### config.mk
export PLATFORM = asap7
export DESIGN_NAME = fpga_mem_loader
export DESIGN_NICKNAME = d
export VERILOG_FILES = /design/src/rtl/fpga_loader_pkg.sv /design/src/rtl/fpga_loader_pack.sv /design/src/rtl/fpga_mem_loader.sv
export SDC_FILE = /design/constraint.sdc
export NUM_CORES = 1
export LEC_CHECK = 0
export BUFFER_PORTS_ARGS = -buffer_cell BUFx2_ASAP7_75t_R
export CORE_MARGIN = 1.5
export CORE_UTILIZATION = 30
export CORNER = WC
export CTS_CLUSTER_DIAMETER = 20
export DETAILED_ROUTE_END_ITERATION = 7
export PLACE_DENSITY = 0.57
export SYNTH_ARGS = -nofsm -noshare
export SYNTH_HDL_FRONTEND = slang
export SYNTH_SLANG_ARGS = --single-unit
export TNS_END_PERCENT = 20
### constraint.sdc
# times in ps, capacitances in fF
create_clock -name axi_bram_clk -period 2880 [get_ports axi_bram_clk]
set_clock_uncertainty 5 [all_clocks]
set_input_delay 864 -clock axi_bram_clk [delete_from_list [all_inputs] [get_ports axi_bram_clk]]
set_output_delay 864 -clock axi_bram_clk [all_outputs]
set_load 1 [all_outputs]
### src/rtl/fpga_loader_pkg.sv
// Shared types and helpers for the host-to-memory loader.
// State encoding, ROM target index and host-word to memory-word count conversion.
package fpga_loader_pkg;

  typedef enum logic [1:0] {
    S_IDLE,
    S_PACK,
    S_WRITE,
    S_DONE
  } loader_state_e;

  localparam int unsigned ROM_TGT = 0;

  // Memory words needed for cnt host words at r host words per memory word.
  function automatic logic [31:0] mem_words(input logic [31:0] cnt, input int unsigned r);
    return (cnt + 32'(r) - 32'd1) / 32'(r);
  endfunction

endpackage

### src/rtl/fpga_loader_pack.sv
// R-lane little-endian pack buffer; word_dat already includes the word being pushed.
// Latency 0 to word_dat; no backpressure of its own, clr empties and zero-pads.
module fpga_loader_pack #(
  parameter  int HOST_DW = 32,
  parameter  int R       = 2,
  localparam int MEM_DW  = HOST_DW * R,
  localparam int LW      = (R > 1) ? $clog2(R) : 1
) (
  input  logic              clk,
  input  logic              rst,
  input  logic              clr,
  input  logic              push_vld,
  input  logic [HOST_DW-1:0] push_dat,
  output logic [MEM_DW-1:0]  word_dat,
  output logic              lane_last
);

  logic [MEM_DW-1:0] pack_q;
  logic [LW-1:0]     lane_q;

  always_comb begin
    word_dat = pack_q;
    for (int i = 0; i < R; i++) begin
      if (push_vld && lane_q == LW'(i)) begin
        word_dat[i*HOST_DW +: HOST_DW] = push_dat;
      end
    end
  end

  assign lane_last = (lane_q == LW'(R - 1));

  // Clearing on flush leaves unused upper lanes at zero for a short final word.
  always_ff @(posedge clk or posedge rst) begin
    if (rst) begin
      pack_q <= '0;
      lane_q <= '0;
    end else if (clr) begin
      pack_q <= '0;
      lane_q <= '0;
    end else if (push_vld) begin
      pack_q <= word_dat;
      lane_q <= lane_q + LW'(1);
    end
  end

endmodule

### src/rtl/fpga_mem_loader.sv
// Streams host words into a selected wide memory via port B, with checksum, range check and ROM lock.
// R accept cycles plus one write cycle per memory word; in_ready drops while writing or idle.
module fpga_mem_loader
  import fpga_loader_pkg::*;
#(
  parameter  int HOST_DW = 32,
  parameter  int MEM_DW  = 64,
  parameter  int MEM_AW  = 13,
  parameter  int NUM_TGT = 2,
  localparam int R       = MEM_DW / HOST_DW,
  localparam int TW      = (NUM_TGT > 1) ? $clog2(NUM_TGT) : 1,
  localparam int CW      = MEM_AW + $clog2(R) + 1
) (
  input  logic                axi_bram_clk,
  input  logic                axi_bram_rst,
  input  logic                start,
  input  logic [TW-1:0]       tgt_sel,
  input  logic [MEM_AW-1:0]   base_addr,
  input  logic [CW-1:0]       word_cnt,
  input  logic                lock_req,
  input  logic                in_valid,
  input  logic [HOST_DW-1:0]  in_data,
  output logic                in_ready,
  output logic [NUM_TGT-1:0]  mem_en,
  output logic [MEM_DW/8-1:0] mem_we,
  output logic [MEM_AW-1:0]   mem_addr,
  output logic [MEM_DW-1:0]   mem_wdata,
  output logic                busy,
  output logic                done,
  output logic                err,
  output logic                locked,
  output logic [31:0]         csum
);

  loader_state_e state_q, state_d;

  logic [TW-1:0]     tgt_q;
  logic [MEM_AW-1:0] addr_q;
  logic [CW-1:0]     rem_q;

  logic              acc;
  logic              go;
  logic              to_write;
  logic              rej;
  logic              bad_tgt;
  logic              bad_range;
  logic [31:0]       need_words;
  logic [32:0]       end_addr;
  logic [MEM_DW-1:0] pack_word;
  logic              lane_last;

  assign acc = in_valid && in_ready;

  // Range sum is kept one bit wider than the address so a top-of-memory overrun is visible.
  always_comb begin
    need_words = mem_words(32'(word_cnt), R);
    end_addr   = {1'b0, 32'(base_addr)} + {1'b0, need_words};
    bad_range  = end_addr > (33'd1 << MEM_AW);
    bad_tgt    = (32'(tgt_sel) >= 32'(NUM_TGT)) || ((32'(tgt_sel) == ROM_TGT) && locked);
    rej        = bad_tgt || bad_range;
  end

  always_ff @(posedge axi_bram_clk or posedge axi_bram_rst) begin
    if (axi_bram_rst) begin
      state_q <= S_IDLE;
    end else begin
      state_q <= state_d;
    end
  end

  always_comb begin
    state_d  = state_q;
    in_ready = 1'b0;
    busy     = 1'b0;
    done     = 1'b0;
    go       = 1'b0;
    to_write = 1'b0;
    case (state_q)
      S_IDLE: begin
        if (start) begin
          go      = 1'b1;
          state_d = (rej || word_cnt == '0) ? S_DONE : S_PACK;
        end
      end
      S_PACK: begin
        in_ready = 1'b1;
        busy     = 1'b1;
        if (acc && (lane_last || rem_q == CW'(1))) begin
          to_write = 1'b1;
          state_d  = S_WRITE;
        end
      end
      S_WRITE: begin
        busy    = 1'b1;
        state_d = (rem_q != '0) ? S_PACK : S_DONE;
      end
      S_DONE: begin
        done    = 1'b1;
        state_d = S_IDLE;
      end
      default: state_d = S_IDLE;
    endcase
  end

  // Memory strobes are registered on entry to WRITE, so they are high only during that cycle.
  always_ff @(posedge axi_bram_clk or posedge axi_bram_rst) begin
    if (axi_bram_rst) begin
      tgt_q     <= '0;
      addr_q    <= '0;
      rem_q     <= '0;
      mem_en    <= '0;
      mem_we    <= '0;
      mem_addr  <= '0;
      mem_wdata <= '0;
      err       <= 1'b0;
      locked    <= 1'b0;
      csum      <= '0;
    end else begin
      mem_en <= '0;
      mem_we <= '0;
      if (lock_req) begin
        locked <= 1'b1;
      end
      if (go) begin
        err    <= rej;
        csum   <= '0;
        tgt_q  <= tgt_sel;
        addr_q <= base_addr;
        rem_q  <= word_cnt;
      end
      if (acc) begin
        csum  <= csum + 32'(in_data);
        rem_q <= rem_q - CW'(1);
      end
      if (to_write) begin
        mem_en    <= NUM_TGT'(1) << tgt_q;
        mem_we    <= '1;
        mem_addr  <= addr_q;
        mem_wdata <= pack_word;
      end
      if (state_q == S_WRITE) begin
        addr_q <= addr_q + MEM_AW'(1);
      end
    end
  end

  fpga_loader_pack #(
    .HOST_DW (HOST_DW),
    .R       (R)
  ) u_pack (
    .clk       (axi_bram_clk),
    .rst       (axi_bram_rst),
    .clr       (go || to_write),
    .push_vld  (acc),
    .push_dat  (in_data),
    .word_dat  (pack_word),
    .lane_last (lane_last)
  );

endmodule

==> run metrics, run 1 <==
# DRC=0; H-tree depth=1; global-route wire length before repair=7527 um; CTS clk-pin slew, worst paths=about 21 ps; VDD IR max=just over 0.5 mV; final setup violation count=0; reg2reg end=mem_wdata[15]$_DFFE_PP0P_; final hold slack=77.76 ps; relative slew slack=between 10% and 20%; largest net degree at the start of global routing=78; fin nets=1840; Setup Buffers After CTS=0; CP startpoint kind=primary input; critical path class=in2reg; DRT antenna net count=0; GPL Wtd Cong=0.5554; Row Count=95; TNS Setup=0 ps; r2r setup slk=2009 ps; worst-margin pin slew=278.4 ps; Final period util=50.14%; CTS resizes=0; hold_buf cts=0; Max Clock Freq=692.5 MHz; RSZ-0062 raised after global routing=false; crit path DAT=1542 ps; CTS tree=done; post-synth top area cell=DFFASRHQNx1; I/O Pins=190; Post-Synthesis Cells=1496; WL M2=1920 um; asr flop ratio synth=100.0%; WL/cell=~2.5 um; Top FF cell, synth=DFFASRHQNx1; CP startpoint=word_cnt[0]; min setup slack post-route=approximately 1400 ps; detail-routed via count per cell=7.315; flops & latches, synth=210; Yosys top cell area share=about two fifths; DP Worst Slack=1322 ps; DP HPWL=about 3600 um; crit end category=flop; worst skew pair latency=119 ps; Vias=14770; share of layout cells above drive strength 1=31.22%; CP max FO=17; Area Growth Syn to Fin=12.88%; CTS Buffer Depth=3; Worst Hold Class=reg2reg; CTS buffer count=15; Yosys warnings=1; grt ovf=0; starting density of the core=30.34%; sequential fraction of the synthesis area=39.63%; end of the critical path=state_q[1]$_DFFE_PP0P_; die span in y=28.88 um; input/output buffers=~190; LEAKAGE=2066 nW; status=finished clean; Yosys cell types=43; Synth Area per Inst=0.1343 um2; final WL=5007 um; final hold violation count=0; max_cap viols=0; router iterations before antenna repair=4; chip width=28.88 um; Ant. Diodes=0; clk root buf=BUFx8; initial DRC count=394; top post-synthesis cells by area=DFFASRHQNx1, BUFx2, OA211x2; Overall Global Routing Usage=6.997%; M3 Wirelength=~2500 um; CP required=2978 ps; clock period minus worst slack=1444 ps; RR Startpoint=state_q[0]$_DFFE_PP0P_; Total Power=364.3 uW; Mapped Area=approximately 200 um2; R2R depth=8; Slew Viols, Final=0; Power per Cell Area=1606 nW/um2; # clock sinks=210; vias in the first global route=13340; die area=between 800 and 900 um2; Core Footprint=662.1 um2; wire length on M4=395 um
## kinds of logic after synthesis
kind of cell	share of synthesized area (%)
other	0.02177
XOR/XNOR	6.082
adder cells (fa/ha/maj)	1.735
flip-flops	39.63
AND/OR/NAND/NOR	16.73
buffers and inverters	10.24
AO/OA/AOI/OAI	25.57
## registers in the layout, summed over array words and instances, names as in the netlist
register	cells
addr_q	13
csum	32
err	1
locked	1
mem_addr	13
mem_en	2
mem_wdata	64
mem_we	1
rem_q	15
state_q	2
tgt_q	1
u_pack.lane_last	1
u_pack.pack_q	64
## metal layers
metal  share of wire (%)  track usage [%]
M5                   3.6            1.672
M6                     0                0
M4                   7.9            1.353
M7                     0                0
M2                    38            16.18
M3                    50            14.75
## placed cells by master (no fill, tap or decap), types with 3 or more instances in the layout
| cell | count |
|---|---|
| OA31x2 | 5 |
| AO211x2 | 3 |
| OR5x1 | 4 |
| BUFx8 | 6 |
| AOI21x1 | 85 |
| BUFx5 | 4 |
| AOI211x1 | 4 |
| AO32x1 | 56 |
| AO22x1 | 9 |
| BUFx16f | 12 |
| NAND2x1 | 106 |
| OA21x2 | 49 |
| MAJx2 | 25 |
| OR2x2 | 22 |
| OAI21x1 | 32 |
| BUFx3 | 5 |
| XOR2x2 | 18 |
| INVx1 | 208 |
| OR4x1 | 8 |
| AO21x1 | 98 |
| AOI22x1 | 5 |
| TIEHIx1 | 210 |
| NAND3x1 | 6 |
| NOR2x1 | 50 |
| OA211x2 | 88 |
| AND3x1 | 60 |
| BUFx2 | 198 |
| DFFASRHQNx1 | 210 |
| OR3x1 | 36 |
| XNOR2x2 | 56 |
| AND4x1 | 16 |
| AO221x1 | 11 |
| AND5x1 | 4 |
| AND2x2 | 50 |
## cell usage after synthesis (49+ instances only)
| master | number |
|---|---|
| AND3x1 | 60 |
| AO21x1 | 99 |
| AOI21x1 | 85 |
| INVx1 | 210 |
| OA211x2 | 88 |
| AND2x2 | 50 |
| OA21x2 | 49 |
| AO32x1 | 56 |
| DFFASRHQNx1 | 210 |
| BUFx2 | 149 |
| NOR2x1 | 50 |
| XNOR2x2 | 56 |
| NAND2x1 | 106 |
## stage by stage
step                      std cells  utilization, %  cell area (um2)
after floorplan                1705               -            210.0
after global placement         1994           33.35            220.8
after detailed placement       1994           33.35            220.8
after CTS                      2019           34.25            226.8
after global routing           2019           34.25            226.8
final                          2019           34.25            226.8
## worst max-delay path, cell delays in order
cell	delay [ps]
BUFx2	49
AND5x2	113
AND5x1	120
XNOR2x2	80
AND4x1	28
AO22x1	39
OR5x1	73
OR4x1	69
OA31x2	44
AO21x1	32
OA21x2	25
## how the worst min path moves through the flow
stage	from	to	slack, ps	cells after the start
5_1_grt	mem_wdata[18]$_DFFE_PP0P_	mem_wdata[18]$_DFFE_PP0P_	81	1
2_1_floorplan	err$_DFFE_PP0P_	err$_DFFE_PP0P_	75	1
4_1_cts	mem_wdata[38]$_DFFE_PP0P_	mem_wdata[38]$_DFFE_PP0P_	79	1
3_5_place_dp	mem_wdata[38]$_DFFE_PP0P_	mem_wdata[38]$_DFFE_PP0P_	79	1
6_report	mem_wdata[38]$_DFFE_PP0P_	mem_wdata[38]$_DFFE_PP0P_	78	1
3_3_place_gp	mem_wdata[9]$_DFFE_PP0P_	mem_wdata[9]$_DFFE_PP0P_	78	1
## final cells by class
cell class | instances | area (um2)
clock buffers | 23 | 5.526
clock inverters | 2 | 0.4374
fillers | 3201 | 435.3
inverters | 210 | 9.273
multi-input cells | 922 | 100.7
flip-flops and latches | 210 | 79.61
well taps | 238 | 6.940
tie cells | 210 | 9.185
repair buffers | 204 | 15.12
## power by group
part | total [mW] | internal, mW | leakage [nW] | switching [mW]
Combinational | 0.182 | 0.0875 | 1460 | 0.0930
Sequential | 0.126 | 0.103 | 482 | 0.0221
Clock | 0.0563 | 0.0312 | 120 | 0.0250
Total | 0.364 | 0.222 | 2070 | 0.140
No activity file was read; power rests on OpenSTA's default activity.
==> inputs of run 2 (changes only) <==
Settings changed: PLACE_DENSITY 0.57 to 0.58.
Clock period 2880 ps to 1280 ps, I/O delays scaled along.
==> run 2 against run 1 <==
Clock-buffer cell count decreased by 2. Combinational power increased by 120%. Utilization about the same. Wire length increased by 1.3%. Sequential cell count unchanged. Setup slack got worse by 1100 ps. First-iteration DRC count decreased by 0.76%. Cell count increased by 0.15%. Clock power increased by 130%.
==> run metrics, run 2 (synthesis results as in run 1) <==
CP max FO=17; DP Worst Slack=a little over 200 ps; vias in the first global route=13620; DRT antenna net count=0; sw power=317.8 uW; Gate power share=49.8%; relative slew slack=10.48%; router iterations before antenna repair=4; wire length on M4=408 um; Fill cells=3187; Max Clock Freq=1037 MHz; RSZ-0062 raised after global routing=false; Row Count=95; crit end category=flop; R2R depth=14; global-route wire length before repair=approximately 7700 um; CTS clk-pin slew, worst paths=21 ps; DP HPWL=3618 um; Internal=roughly 500 uW; LEAKAGE=approximately 2100 nW; hold path start=mem_wdata[53]$_DFFE_PP0P_; worst min-delay path endpoint=mem_wdata[53]$_DFFE_PP0P_; final WL=5071 um; GPL Wtd Cong=0.5557; final hold violation count=0; starting density of the core=30.34%; status=finished clean; clock period minus worst slack=around 960 ps; final setup violation count=0; CTS Buffer Depth=3; worst skew pair latency=~120 ps; Power per Cell Area=3608 nW/um2; # clock sinks=210; biggest regs=mem_wdata x64, u_pack.pack_q x64, csum x32; Worst Hold Class=reg2reg; CTS resizes=0; VDD IR max=between 0.9 and 1 mV; H-tree depth=1; most frequent cells in the layout=DFFASRHQNx1, TIEHIx1, INVx1; initial DRC count=about 400; detail-routed via count per cell=7.331; CP required=between 1000 and 1500 ps; chip width=28.88 um; Setup Buffers After CTS=0; clk root buf=BUFx8; Area Growth Syn to Fin=13.02%; M3 Wirelength=2519 um; fin nets=1843; max_cap viols=0; crit path DAT=1064 ps; clock power share=15.6%; CP startpoint kind=primary input; RR Startpoint=csum[0]$_DFFE_PP0P_; min setup slack post-route=315.9 ps; Core Footprint=about 660 um2; I/O Pins=between 150 and 200; CP startpoint=word_cnt[0]; share of layout cells above drive strength 1=31.33%; Sw Ratio=38.79%; WHS Path Cells=1; Final period util=about three quarters; die area=833.9 um2; Slew Viols, Final=0; hold_buf cts=0; critical path class=in2reg; WL/cell=2.508 um; TNS Setup=0 ps; Overall Global Routing Usage=7.129%; # DRC=0; WL M2=1942 um; CTS tree=done; input/output buffers=189; CTS buffer count=15; largest net degree at the start of global routing=76; Ant. Diodes=0; grt ovf=0; worst-margin pin slew=between 200 and 300 ps; reg2reg end=csum[30]$_DFFE_PP0P_; Vias=14820; r2r setup slk=536 ps; die span in y=28.88 um; register share of total power=34.6%
[run 2: metrics by stage]
| stage | instances | hold slack, ps | instance area (um2) | total power [mW] | utilization (%) |
|---|---|---|---|---|---|
| floorplan | 1705 | 75.27 | 210.1 | 0.6202 | - |
| global placement | 1997 | 78.16 | 221.0 | 0.6947 | 33.39 |
| detailed placement | 1997 | 78.95 | 221.0 | 0.6998 | 33.39 |
| CTS | 2022 | 79.06 | 227.1 | 0.8289 | 34.29 |
| global route | 2022 | 80.35 | 227.1 | 0.8591 | 34.29 |
| finish | 2022 | 77.45 | 227.1 | 0.8192 | 34.29 |
[run 2: worst max-delay path by stage]
stage	endpoint	slack [ps]	depth (start not counted)
global route	state_q[1]$_DFFE_PP0P_	306	11
CTS	state_q[1]$_DFFE_PP0P_	328	11
finish	state_q[1]$_DFFE_PP0P_	316	11
floorplan	state_q[1]$_DFFE_PP0P_	288	12
detailed placement	state_q[1]$_DFFE_PP0P_	203	11
global placement	state_q[1]$_DFFE_PP0P_	210	11
[run 2: power by group through the flow]
stage | Sequential, mW | Combinational (mW) | Clock [mW]
finish | 0.284 | 0.408 | 0.128
global route | 0.289 | 0.435 | 0.136
CTS | 0.284 | 0.414 | 0.131
detailed placement | 0.287 | 0.413 | 0
global placement | 0.285 | 0.409 | 0
floorplan | 0.279 | 0.341 | 0
[run 2: area by class of cell]
class | instances | area (um2) | share of cell area [%]
clock buffer | 21 | 5.307 | 2.337
clock inverter | 4 | 0.6998 | 0.3082
inverter | 210 | 9.302 | 4.097
multi-input combinational | 922 | 100.7 | 44.35
sequential | 210 | 79.61 | 35.06
tap | 238 | 6.940 | 3.057
tie | 210 | 9.185 | 4.045
timing repair buffer | 207 | 15.32 | 6.749
[run 2: per-layer routing]
metal	vias to the layer above	global-route usage [%]	share of wire (%)
M2	8503	16.36	38
M5	2	1.800	4.0
M7	-	0	0
M3	783	15.02	50
M4	144	1.435	8.0
M1	5392	-	-
M6	0	0	0
[run 2: worst max-delay path: stages]
cell     delay (ps)
BUFx2            49
AND5x2          113
AND5x1          118
XNOR2x2          80
AND4x1           30
AO22x1           39
OR5x1            72
OR4x1            71
OA31x2           44
AO21x1           33
OA21x2           26
==> inputs of run 3 (changes only) <==
Settings changed: PLACE_DENSITY 0.58 to 0.57.
Clock period 1280 ps to 887 ps, I/O delays scaled along.
==> run 3 against run 2 <==
Sequential share of layout area decreased by 0.41 points. Power increased by 44%. Cell count increased by 1.8%. Utilization increased by 0.41 points. Largest power group unchanged. Sequential cell count unchanged. Critical path depth increased by 2. First-iteration DRC count decreased by 18%. Sequential power increased by 44%.
==> run metrics, run 3 (synthesis results as in run 1) <==
Slew Viols, Final=0; WL/cell=2.433 um; detail-routed via count per cell=7.198; global-route wire length before repair=7555 um; Final Non-Filler Cells=2058; starting density of the core=30.34%; Overall Global Routing Usage=7.018%; worst-margin pin slew=240.9 ps; M2 Track Usage GR=15.81%; fin util=34.70%; Power per Cell Area=about 5000 nW/um2; LEAKAGE=2129 nW; initial DRC count=319; chip width=28.88 um; final hold violation count=0; max_cap viols=0; hold path start=mem_wdata[52]$_DFFE_PP0P_; WHS Path Cells=1; CP required=984 ps; slowest stage delay, CP=about 90 ps; fin nets=1880; hold_buf cts=0; Core Footprint=between 600 and 700 um2; die area=833.9 um2; R2R depth=14; DRT antenna net count=0; Worst Hold Class=reg2reg; vias in the first global route=13660; worst-path cell chain=BUFx2, AND5x2, BUFx2, AND5x1, AO21x1, AOI211x1, AND4x1, AO22x1, OR5x1, OR4x1, OA31x2, AO21x1, OA21x2; I/O Pins=190; placed insts=slightly above 2000; Row Count=95; worst min-delay path endpoint=mem_wdata[52]$_DFFE_PP0P_; largest net degree at the start of global routing=86; RR Startpoint=csum[0]$_DFFE_PP0P_; Vias=14810; CTS Buffer Depth=3; clk root buf=BUFx8; biggest regs=mem_wdata x64, u_pack.pack_q x64, csum x32; clock period minus worst slack=a little under 800 ps; H-tree depth=1; reg2reg end=csum[30]$_DFFE_PP0P_; input/output buffers=189; Max Clock Freq=1271 MHz; CP startpoint kind=primary input; Area Growth Syn to Fin=14.36%; router iterations before antenna repair=4; final setup violation count=0; critical path class=in2reg; worst skew pair latency=120 ps; # clock sinks=210; Setup Buffers After CTS=0; Fill cells=3252; CTS resizes=0; grt peak-use layer=M2; VDD IR max=approximately 1.8 mV; DP HPWL=around 3600 um; commonest non-fill, non-tap cell in the layout=BUFx2; CTS buffer count=15; crit end category=flop; grt ovf=0; crit path DAT=884 ps; CP max FO=12; most frequent cells in the layout=BUFx2, DFFASRHQNx1, TIEHIx1; GPL Wtd Cong=0.5461; final WL=5008 um; r2r setup slk=between 150 and 200 ps; sequential cell area=79.61 um2; Ant. Diodes=0; CTS clk-pin slew, worst paths=about 21 ps; grt M4 use=1.399%; status=finished clean; # DRC=0; CTS tree=done; die span in y=28.88 um; relative slew slack=24.71%; Worst path slowest cell=AND5x2; area occupied by multi-input gates=100.7 um2; share of layout cells above drive strength 1=32.69%; GR Util M3=15.10%; Final period util=88.67%; RSZ-0062 raised after global routing=false
-- run 3: metrics by stage --
stage	instance area [um2]	hold WS (ps)	power, mW	setup TNS [ps]	setup slack [ps]
floorplan	210.1	75.27	0.8941	0	13.16
global placement	224.1	78.40	1.006	-12.61	-12.61
detailed placement	224.1	78.88	1.012	-16.15	-14.71
CTS	229.7	78.66	1.193	0	106.7
global route	229.7	80.60	1.236	0	92.14
finish	229.7	77.39	1.180	0	100.5
-- run 3: metal layers --
metal / share of wire [%] / wire (um)
M5: 3.7 / 183
M6: 0 / 0
M4: 7.0 / 353
M7: 0 / 0
M2: 39 / 1932
M3: 51 / 2538
-- run 3: worst max path at each step --
stage	slack (ps)	to	from	depth (start not counted)
global placement	-13	state_q[1]$_DFFE_PP0P_	word_cnt[0]	13
global route	92	state_q[1]$_DFFE_PP0P_	word_cnt[0]	13
CTS	107	state_q[1]$_DFFE_PP0P_	word_cnt[0]	13
floorplan	13	state_q[1]$_DFFE_PP0P_	word_cnt[6]	12
finish	100	state_q[1]$_DFFE_PP0P_	word_cnt[0]	13
detailed placement	-15	state_q[1]$_DFFE_PP0P_	word_cnt[0]	13
-- run 3: cell type report --
| class | count | share of cell area (%) |
|---|---|---|
| clock inverter | 5 | 0.1904 |
| timing repair buffer | 244 | 8.015 |
| tap | 238 | 3.021 |
| inverter | 210 | 4.049 |
| multi-input combinational | 922 | 43.83 |
| sequential | 210 | 34.65 |
| tie | 210 | 3.998 |
| clock buffer | 19 | 2.247 |
-- run 3: report_power, final --
group | internal (mW) | switching [mW] | leakage [nW]
Sequential | 0.336 | 0.0717 | 482
Combinational | 0.289 | 0.303 | 1530
Clock | 0.0975 | 0.0811 | 118
Total | 0.723 | 0.456 | 2130
-- run 3: worst max-delay path: cells and delay by family --
kind	cells	cell delay, ps
AO/OA/AOI/OAI	6	199
buffers and inverters	2	83
AND/OR/NAND/NOR	5	332
